## src/rtl/norm_2bit_seq.sv

```systemverilog
// Iterative mantissa normalizer: shifts out leading zeros two bits per cycle,
// decrementing the biased exponent and stopping at exponent zero (denormal).
module norm_2bit_seq #(
  parameter int MW = 24,
  parameter int EW = 8
) (
  input  logic                     clk,
  input  logic                     rst,
  input  logic                     in_valid,
  output logic                     in_ready,
  input  logic [MW-1:0]            in_mant,
  input  logic [EW-1:0]            in_exp,
  output logic                     out_valid,
  input  logic                     out_ready,
  output logic [MW-1:0]            out_mant,
  output logic [EW-1:0]            out_exp,
  output logic [$clog2(MW+1)-1:0]  out_shift,
  output logic                     out_zero,
  output logic                     out_denorm
);

  localparam int SW = $clog2(MW+1);

  typedef enum logic [1:0] {IDLE, SHIFT, DONE} state_t;

  state_t          state_q, state_d;
  logic [MW-1:0]   mant_q, mant_d;
  logic [EW-1:0]   exp_q, exp_d;
  logic [SW-1:0]   shift_q, shift_d;
  logic            zero_q, zero_d;
  logic            denorm_q, denorm_d;
  logic [1:0]      top_grp;

  assign top_grp = mant_q[MW-1:MW-2];

  always_ff @(posedge clk) begin
    if (rst) begin
      state_q  <= IDLE;
      mant_q   <= '0;
      exp_q    <= '0;
      shift_q  <= '0;
      zero_q   <= 1'b0;
      denorm_q <= 1'b0;
    end else begin
      state_q  <= state_d;
      mant_q   <= mant_d;
      exp_q    <= exp_d;
      shift_q  <= shift_d;
      zero_q   <= zero_d;
      denorm_q <= denorm_d;
    end
  end

  always_comb begin
    state_d  = state_q;
    mant_d   = mant_q;
    exp_d    = exp_q;
    shift_d  = shift_q;
    zero_d   = zero_q;
    denorm_d = denorm_q;
    unique case (state_q)
      IDLE: begin
        if (in_valid) begin
          mant_d   = in_mant;
          exp_d    = in_exp;
          shift_d  = '0;
          denorm_d = 1'b0;
          zero_d   = (in_mant == '0);
          if (in_mant == '0) begin
            exp_d   = '0;
            shift_d = SW'(MW);
            state_d = DONE;
          end else begin
            state_d = SHIFT;
          end
        end
      end
      SHIFT: begin
        if (top_grp[1] || exp_q == '0) begin
          state_d = DONE;
        end else if (top_grp[0] || exp_q == EW'(1)) begin
          // Single-bit step: either one zero left, or the exponent can only afford one
          mant_d  = mant_q << 1;
          exp_d   = exp_q - EW'(1);
          shift_d = shift_q + SW'(1);
          state_d = DONE;
        end else begin
          mant_d  = mant_q << 2;
          exp_d   = exp_q - EW'(2);
          shift_d = shift_q + SW'(2);
        end
        if (state_d == DONE) denorm_d = ~mant_d[MW-1];
      end
      DONE: begin
        if (out_ready) state_d = IDLE;
      end
      default: state_d = IDLE;
    endcase
  end

  assign in_ready   = (state_q == IDLE) && !rst;
  assign out_valid  = (state_q == DONE);
  assign out_mant   = mant_q;
  assign out_exp    = exp_q;
  assign out_shift  = shift_q;
  assign out_zero   = zero_q;
  assign out_denorm = denorm_q;

endmodule

```

## config.mk

```make
export PLATFORM = asap7
export DESIGN_NAME = norm_2bit_seq
export DESIGN_NICKNAME = d
export VERILOG_FILES = /design/src/rtl/norm_2bit_seq.sv
export SDC_FILE = /design/constraint.sdc
export NUM_CORES = 1
export LEC_CHECK = 0
export BUFFER_PORTS_ARGS = -buffer_cell BUFx2_ASAP7_75t_R
export CAP_MARGIN = 20
export CORE_ASPECT_RATIO = 1.4
export CORE_MARGIN = 2
export CORE_UTILIZATION = 45
export CORNER = BC
export CTS_CLUSTER_SIZE = 8
export DETAILED_ROUTE_END_ITERATION = 12
export PLACE_DENSITY = 0.73
export SLEW_MARGIN = 20
export SYNTH_ARGS = -nofsm -noshare
export SYNTH_HDL_FRONTEND = slang
export SYNTH_SLANG_ARGS = --single-unit
```

## constraint.sdc

```tcl
# times in ps, capacitances in fF
create_clock -name clk -period 200 [get_ports clk]
set_input_delay 30 -clock clk [delete_from_list [all_inputs] [get_ports clk]]
set_output_delay 30 -clock clk [all_outputs]
set_load 0.5 [all_outputs]
```

==> impl_metrics.tcl, run 1 <==
set metrics [dict create \
    tightest_slew_ps 82.8 \
    portBuffers 76 \
    core_um2 81.3 \
    drc 0 \
    yosys-top-cells-count "63 x INVx1, 41 x DFFHQNx1, 34 x AO21x1" \
    grt_pass1_vias 3266 \
    gp_congestion 0.578 \
    finalSetupViolCount 0 \
    critPathTopFamily "simple AND/OR/NAND/NOR gates" \
    drv_cap 0 \
    cts.path.max_buffers 2 \
    cts_buffers 5 \
    yosysSeqAreaShare_pct 31.3 \
    crit_fanout 6 \
    ys_types 31 \
    worst-setup-path-type "flop to flop" \
    synth_fp_nets 353 \
    rr_worst_depth 7 \
    netlist_top_cells_area "DFFHQNx1 31%, OA222x2 9.6%, AOI21x1 7.9%, AO21x1 7.8%, INVx1 7.2%" \
    nNetsFinal 457 \
    dp_cells 488 \
    max_stage_delay_ps 43 \
    fin_ws_ps 3.51 \
    grt_util_m4_pct 2.56 \
    start_util_pct 46.9 \
    drt-wirelength-per-cell_um 2.10 \
    yosysTopAreaCell "DFFHQNx1" \
    fmax_ghz 5.09 \
    grt_util_m2_pct 14.5 \
    fin_skew_ps 4.14 \
    hold_ws_ps 3.69 \
    ir_drop_mv 8.23 \
    ant_nets 0 \
    die_area_um2 175 \
    netlist_area_um2 38.2 \
    clkLatencyLatePin_ps 41 \
    drive_above_1_share_pct 43.7 \
    crit_path_end_kind "flop" \
    hp-class "input port to flop" \
    place_ws_ps -4.83 \
    whs_path_depth 3 \
    post-route-min-period_ps 196 \
    outcome "complete, no violations" \
    place_hpwl_um 813 \
    drt_first_pass_iters 4 \
    gr-usage-all-layers_pct 7.02 \
    grt-busiest-layer "M3" \
    crit_required_ps 230 \
    yosys.area.top_type_share_pct 31.3 \
    syn-mean-instance-area_um2 0.120 \
    syn_to_final_growth_pct 29.0 \
    rsz0062_at_grt "false" \
    synthCells 317 \
    power_density_nw_per_um2 37200 \
    relSlewSlack_pct 74.1 \
    ys_ff_latch 41 \
    root_buffer "BUFx2" \
    path_clk_slew_ps 29 \
    grtUsagem3_pct 14.8 \
    cp.depth 7 \
    cts_tree "done" \
    fin_crit_sh_pct 98.2 \
    worstPathCellList "AND4x2, BUFx6f, AO31x2, BUFx3, NAND2x1, OR5x1, NAND3x1" \
    wl_um 1050 \
    hold_viol_final 0 \
    first_iter_violations 123 \
    grt_max_degree 22 \
    die_w_um 11.8 \
    fin_util_pct 60.6 \
    rows 39 \
    ioPinCount 77 \
    setup_tns_ps 0 \
    synthArstFlopShare_pct 0 \
    critPathLaunchType "flop" \
    leakage_nw 28.7 \
    synthFlopType "DFFHQNx1" \
    via_per_inst 7.06 \
    numClockSinks 41 \
    num_vias 3523 \
    cp.arrival_ps 227 \
    final_cells 499 \
    crit_buf_inv 2 \
    post-synth-top-count-cell "INVx1" \
    ctsHtreeMaxLevel 2 \
    yosysWarnings 1 \
    die_y_um 14.9 \
    diodes 0 \
    grt_pass1_wl_um 1650 \
    gr-total-overflow 0 \
    critPathSlowestCell "DFFHQNx1" \
    finalMaxSlewViolations 0 \
]
## registers in the layout (all words and copies together), names as in the netlist
name / cells
out_denorm: 1
out_exp: 8
out_mant: 24
out_shift: 5
out_zero: 1
state_q: 2
## placed cells by master, fill, tap and decap left out, types with 7 or more instances in the layout
cell      netlist  layout
BUFx6f          1      10
OA222x2        21      21
OR4x1           7       7
AO32x1         12      12
AOI21x1        26      26
OA211x2         8       8
BUFx2          14      81
AND2x2         13      13
BUFx3           7      33
AO21x1         34      34
DFFHQNx1       41      40
NAND2x1         8       8
INVx1          63      63
OR3x1          11      11
## what timing repair did
action / CTS / global route
resized for setup: 0 / 1
setup endpoints to repair: 0 / 14
hold buffers: 0 / 0
setup buffers: 0 / 4
## kinds of logic after synthesis
family	after synthesis	share of synthesized area, %
buf+inv	85	11.9
flops	41	31.3
simple gates	71	18.7
compound gates	120	38.1
## stage by stage
stage	power (mW)	cell area (um^2)
finish	1.83	49.2
global route	1.89	49.2
CTS	1.80	48.8
detailed placement	1.63	48.1
global placement	1.62	48.1
floorplan	1.33	38.3
## layout make-up
| class | instances | area (um^2) |
|---|---|---|
| clock inverters | 1 | 0.0729 |
| clock buffers | 6 | 0.598 |
| flip-flops and latches | 41 | 12.0 |
| multi-input cells | 191 | 21.7 |
| well taps | 78 | 2.27 |
| inverters | 63 | 2.76 |
| fillers | 480 | 32.1 |
| repair buffers | 119 | 9.89 |
## tightest hold or removal path, stage by stage
cell      delay, ps
BUFx2            11
AOI221x1          8
AOI211x1          7
## metal layers
layer | vias up | wire length [um]
M6 | 0 | 0
M2 | 1867 | 365
M4 | 38 | 109
M7 | - | 0
M1 | 1364 | -
M5 | 0 | 35
M3 | 254 | 536
## power by group
| group | internal [mW] | switching (mW) | leakage [nW] | total [mW] |
|---|---|---|---|---|
| clock | 0.0708 | 0.107 | 0.495 | 0.178 |
| combinational | 0.552 | 0.540 | 21.5 | 1.09 |
| sequential | 0.471 | 0.0897 | 6.67 | 0.561 |
| total | 1.09 | 0.737 | 28.7 | 1.83 |
## path summary, 6_finish.rpt
kind / start / to / slack, ps
hold / removal: in_exp[2] / out_exp[2]$_SDFFE_PP0P_ / 4
setup reg to reg: out_exp[4]$_SDFFE_PP0P_ / out_shift[0]$_SDFFE_PP0P_ / 4
hold reg to reg: out_denorm$_SDFFE_PP0P_ / out_denorm$_SDFFE_PP0P_ / 49
setup / recovery: out_exp[4]$_SDFFE_PP0P_ / out_shift[0]$_SDFFE_PP0P_ / 4
Power figures use the tool's default switching activity.
==> run 2: changes to the inputs <==
--- a/config.mk
+++ b/config.mk
@@ -9,11 +9,11 @@
 export CAP_MARGIN = 20
 export CORE_ASPECT_RATIO = 1.4
 export CORE_MARGIN = 2
-export CORE_UTILIZATION = 45
+export CORE_UTILIZATION = 49
 export CORNER = BC
 export CTS_CLUSTER_SIZE = 8
 export DETAILED_ROUTE_END_ITERATION = 12
-export PLACE_DENSITY = 0.73
+export PLACE_DENSITY = 0.78
 export SLEW_MARGIN = 20
 export SYNTH_ARGS = -nofsm -noshare
 export SYNTH_HDL_FRONTEND = slang
==> constraint.sdc (replaced) <==
# times in ps, capacitances in fF
create_clock -name clk -period 200 [get_ports clk]
set_input_delay 40 -clock clk [delete_from_list [all_inputs] [get_ports clk]]
set_output_delay 40 -clock clk [all_outputs]
set_load 0.5 [all_outputs]
==> impl_metrics.tcl, run 2 (synthesis results as in run 1) <==
set metrics [dict create \
    outcome "complete, no violations" \
    hold_viol_final 0 \
    fmax_ghz 5.11 \
    gp_congestion 0.585 \
    tightest_slew_ps 57.1 \
    post-route-min-period_ps 196 \
    path_clk_slew_ps 29 \
    cts.path.max_buffers 2 \
    first_iter_violations 146 \
    placed_cell_area_um2 48.2 \
    drv_cap 0 \
    leakage_nw 28.6 \
    fin_util_pct 65.0 \
    diodes 0 \
    gr-total-overflow 0 \
    wl_um 1030 \
    r2r_slack_ps 4 \
    drt_first_pass_iters 4 \
    drt-wirelength-per-cell_um 2.05 \
    critPathLaunchType "flop" \
    hp-class "input port to flop" \
    crit_path_end_kind "flop" \
    grt_pass1_wl_um 1640 \
    final_common_cell "BUFx2" \
    die_area_um2 165 \
    clkLatencyLatePin_ps 41 \
    fin_area_um2 49.3 \
    rsz0062_at_grt "false" \
    num_vias 3567 \
    die_y_um 14.4 \
    place_hpwl_um 804 \
    numClockSinks 41 \
    largest_register_ffs 24 \
    power_density_nw_per_um2 36600 \
    cp.arrival_ps 225 \
    relSlewSlack_pct 82.2 \
    cts_buffers 5 \
    worst-setup-path-type "flop to flop" \
    cts_tree "done" \
    finalMaxSlewViolations 0 \
    nNetsFinal 462 \
    root_buffer "BUFx2" \
    finalSetupViolCount 0 \
    start_util_pct 50.3 \
    hold_ws_ps 15.6 \
    drive_above_1_share_pct 44.3 \
    fin_skew_ps 4.11 \
    mostFrequentLayoutCells "84 x BUFx2, 63 x INVx1, 41 x BUFx3" \
    nFillCells 459 \
    fin_crit_sh_pct 97.9 \
    drc 0 \
    core_um2 75.9 \
    crit_required_ps 229 \
    ctsResizeCount 0 \
    gr-usage-all-layers_pct 7.42 \
    ant_nets 0 \
    rows 38 \
    grt_max_degree 23 \
    portBuffers 76 \
    ctsHtreeMaxLevel 2 \
    via_per_inst 7.09 \
    crit_fanout 14 \
    syn_to_final_growth_pct 29.3 \
    ioPinCount 77 \
    die_w_um 11.5 \
    grt_pass1_vias 3264 \
    ir_drop_mv 9.10 \
]
## run 2: through the flow
stage | total power [mW] | instances | setup TNS [ps] | setup slack (ps)
finish | 1.80 | 503 | 0 | 4.26
global route | 1.87 | 503 | 0 | 0.261
CTS | 1.77 | 497 | 0 | 5.56
detailed placement | 1.63 | 489 | -81.2 | -13.4
global placement | 1.62 | 489 | -72.4 | -12.5
floorplan | 1.33 | 317 | 0 | 0.423
## run 2: worst max-delay path, cell delays in order, from the launching register on
cell and delay [ps]:
DFFHQNx1 46, AND4x2 35, AND3x4 26, OAI21x1 13, BUFx6f 21, OR3x1 25, NAND3x1 14
## run 2: report_power, final
group | leakage [nW] | internal (mW) | switching (mW)
registers | 6.67 | 0.471 | 0.0904
logic | 21.5 | 0.548 | 0.539
clock network | 0.348 | 0.0529 | 0.102
total | 28.6 | 1.07 | 0.731
## run 2: worst paths after layout
kind | cells past startpoint | from | end
hold reg to reg | 3 | out_denorm$_SDFFE_PP0P_ | out_denorm$_SDFFE_PP0P_
setup / recovery | 6 | out_exp[5]$_SDFFE_PP0P_ | out_shift[0]$_SDFFE_PP0P_
hold / removal | 3 | in_exp[2] | out_exp[2]$_SDFFE_PP0P_
setup reg to reg | 6 | out_exp[5]$_SDFFE_PP0P_ | out_shift[0]$_SDFFE_PP0P_
## run 2: repair_timing
item | CTS | global route
setup buffers | 0 | 6
endpoints found under the setup margin | 0 | 14
hold buffers | 0 | 0
## run 2: final cells by class
| cell class | instances | area, um^2 | share of cell area [%] |
|---|---|---|---|
| clock buffer | 8 | 0.583 | 1.18 |
| inverter | 63 | 2.76 | 5.59 |
| multi-input combinational | 191 | 21.7 | 43.9 |
| sequential | 41 | 12.0 | 24.3 |
| tap | 76 | 2.22 | 4.49 |
| timing repair buffer | 124 | 10.1 | 20.6 |
## run 2: metal layers
metal / track usage, % / up-vias / routed length (um)
M1: - / 1375 / -
M5: 2.51 / 0 / 47
M7: 0 / - / 0
M3: 15.2 / 269 / 504
M6: 0 / 0 / 0
M4: 3.00 / 49 / 113
M2: 15.3 / 1874 / 367
==> run 3: changes to the inputs <==
--- a/config.mk
+++ b/config.mk
@@ -8,12 +8,13 @@
 export BUFFER_PORTS_ARGS = -buffer_cell BUFx2_ASAP7_75t_R
 export CAP_MARGIN = 20
 export CORE_ASPECT_RATIO = 1.4
-export CORE_MARGIN = 2
+export CORE_MARGIN = 1
 export CORE_UTILIZATION = 49
 export CORNER = BC
 export CTS_CLUSTER_SIZE = 8
 export DETAILED_ROUTE_END_ITERATION = 12
 export PLACE_DENSITY = 0.78
+export SETUP_SLACK_MARGIN = 50.0
 export SLEW_MARGIN = 20
 export SYNTH_ARGS = -nofsm -noshare
 export SYNTH_HDL_FRONTEND = slang
==> impl_metrics.tcl, run 3 (synthesis results as in run 1) <==
set metrics [dict create \
    gr-total-overflow 0 \
    grt_pass1_wl_um 1680 \
    crit_fanout 21 \
    switching_share_pct 37.7 \
    fin_crit_sh_pct 99.0 \
    p_sw_mw 0.820 \
    die_w_um 9.46 \
    ioPinCount 77 \
    cts_buffers 5 \
    rows 38 \
    ctsHtreeMaxLevel 2 \
    worstPathCellList "AND4x2, BUFx6f, AO31x2, OR4x1, BUFx6f, OA222x2, AOI21x1" \
    fin_skew_ps 4.48 \
    max_stage_delay_ps 43 \
    drc 0 \
    final_common_cell "BUFx3" \
    timing.critical_path.mode_cell "BUFx6f" \
    power_density_nw_per_um2 38300 \
    diodes 0 \
    nNetsFinal 517 \
    rsz0062_at_grt "true" \
    gr-usage-all-layers_pct 11.1 \
    drt-wirelength-per-cell_um 1.93 \
    worst-setup-path-type "flop to flop" \
    portBuffers 76 \
    tightest_slew_ps 58.5 \
    post-route-min-period_ps 198 \
    crit_path_end_kind "flop" \
    numClockSinks 41 \
    outcome "complete, no violations" \
    critPathLaunchType "flop" \
    hold_viol_final 0 \
    leakage_nw 37.9 \
    ir_drop_mv 10.3 \
    finalMaxSlewViolations 0 \
    final_cells 558 \
    fin_area_um2 56.8 \
    drt_first_pass_iters 4 \
    grt_pass1_vias 3592 \
    seqPwrFrac_pct 24.7 \
    core_um2 75.9 \
    ant_nets 0 \
    first_iter_violations 74 \
    power_mw 2.17 \
    path_clk_slew_ps 30 \
    drv_cap 0 \
    finalSetupViolCount 0 \
    crit_buf_inv 2 \
    critPathSlowestCell "DFFHQNx1" \
    place_hpwl_um 725 \
    start_util_pct 50.3 \
    via_per_inst 7.02 \
    clkLatencyLatePin_ps 42 \
    crit_required_ps 232 \
    hp-class "input port to flop" \
    die_area_um2 118 \
    cts.path.max_buffers 2 \
    die_y_um 12.4 \
    fmax_ghz 5.05 \
    gp_congestion 0.566 \
    cp.arrival_ps 229 \
    wl_m3_um 559 \
    combPwrFrac_pct 66.2 \
    wl_m2_um 347 \
    relSlewSlack_pct 81.7 \
    placed_cell_area_um2 48.1 \
    m4_length_um 127 \
    grt_max_degree 25 \
    wl_um 1080 \
    drive_above_1_share_pct 55.6 \
    mostFrequentLayoutCells "103 x BUFx3, 58 x BUFx2, 49 x INVx1" \
    largest_register_ffs 24 \
    critPathTopFamily "compound AO/OA/AOI/OAI gates" \
    root_buffer "BUFx2" \
    cts_tree "done" \
    num_vias 3918 \
    p_clk_share_pct 9.1 \
    dp_cells 486 \
    intPower_mw 1.35 \
    syn_to_final_growth_pct 48.8 \
]
run 3: changes by cell type in the layout (fill, tap and decap cells not counted), moves of 2 or more:
cell | previous run | this run
AND2x2 | 13 | 7
AND2x4 | 0 | 6
BUFx2 | 84 | 58
BUFx3 | 41 | 103
BUFx4f | 0 | 2
BUFx6f | 7 | 22
DFFHQNx1 | 40 | 36
DFFHQNx2 | 1 | 5
INVx1 | 63 | 49
INVx2 | 0 | 12
INVx4 | 0 | 2
NAND2x1 | 8 | 6
NAND2x2 | 0 | 2
run 3: per-layer routing:
| metal | track usage, % | part of all wire, % | up-vias |
|---|---|---|---|
| M6 | 0 | 0 | 0 |
| M1 | - | - | 1485 |
| M5 | 3.59 | 3.8 | 0 |
| M2 | 23.1 | 32 | 2037 |
| M3 | 24.1 | 52 | 356 |
| M7 | 0 | 0 | - |
| M4 | 2.82 | 12 | 40 |
run 3: worst min-delay path, delay by kind of cell:
kind / cells / cell delay [ps]
buffers and inverters: 1 / 11
AOI/OAI and AO/OA: 2 / 14
run 3: power by group through the flow:
stage | registers [mW] | clock network, mW | logic [mW]
final | 0.536 | 0.199 | 1.44
after global routing | 0.542 | 0.206 | 1.49
after global placement | 0.574 | 0 | 1.03
after CTS | 0.536 | 0.199 | 1.32
after floorplan | 0.576 | 0 | 0.769
after detailed placement | 0.574 | 0 | 1.04
run 3: final timing paths:
| path | startpoint | endpoint | slack [ps] | depth (start not counted) |
|---|---|---|---|---|
| hold / removal | in_exp[2] | out_exp[2]$_SDFFE_PP0P_ | 11 | 3 |
| setup reg to reg | out_exp[7]$_SDFFE_PP0P_ | out_mant[3]$_SDFFE_PP0P_ | 2 | 7 |
| setup / recovery | out_exp[7]$_SDFFE_PP0P_ | out_mant[3]$_SDFFE_PP0P_ | 2 | 7 |
| hold reg to reg | out_shift[4]$_SDFFE_PP0P_ | out_shift[4]$_SDFFE_PP0P_ | 51 | 2 |
run 3: per-stage QoR:
| stage | utilization (%) | setup TNS [ps] | setup slack [ps] | hold slack, ps |
|---|---|---|---|---|
| after global routing | 74.8 | 0 | 0.0644 | 11.1 |
| after floorplan | - | 0 | 0.481 | 46.0 |
| after detailed placement | 63.4 | -32.3 | -6.80 | 48.6 |
| final | 74.8 | 0 | 2.04 | 11.1 |
| after CTS | 71.6 | 0 | 6.90 | 13.0 |
| after global placement | 63.4 | -23.1 | -5.99 | 47.3 |
run 3: final cells by class:
class	count	area [um^2]
Timing Repair Buffer	179	16.3
Sequential cell	41	12.0
Fill cell	357	19.1
Multi-Input combinational cell	191	22.4
Clock buffer	8	0.831
Inverter	63	3.02
Tap cell	76	2.22
run 3: what timing repair did:
action | 4_1_cts | 5_1_grt
setup endpoints to repair | 78 | 64
gates cloned | 1 | 0
setup buffers | 44 | 19
pin swaps | 16 | 26
gates resized for setup | 48 | 22
hold buffers | 0 | 0
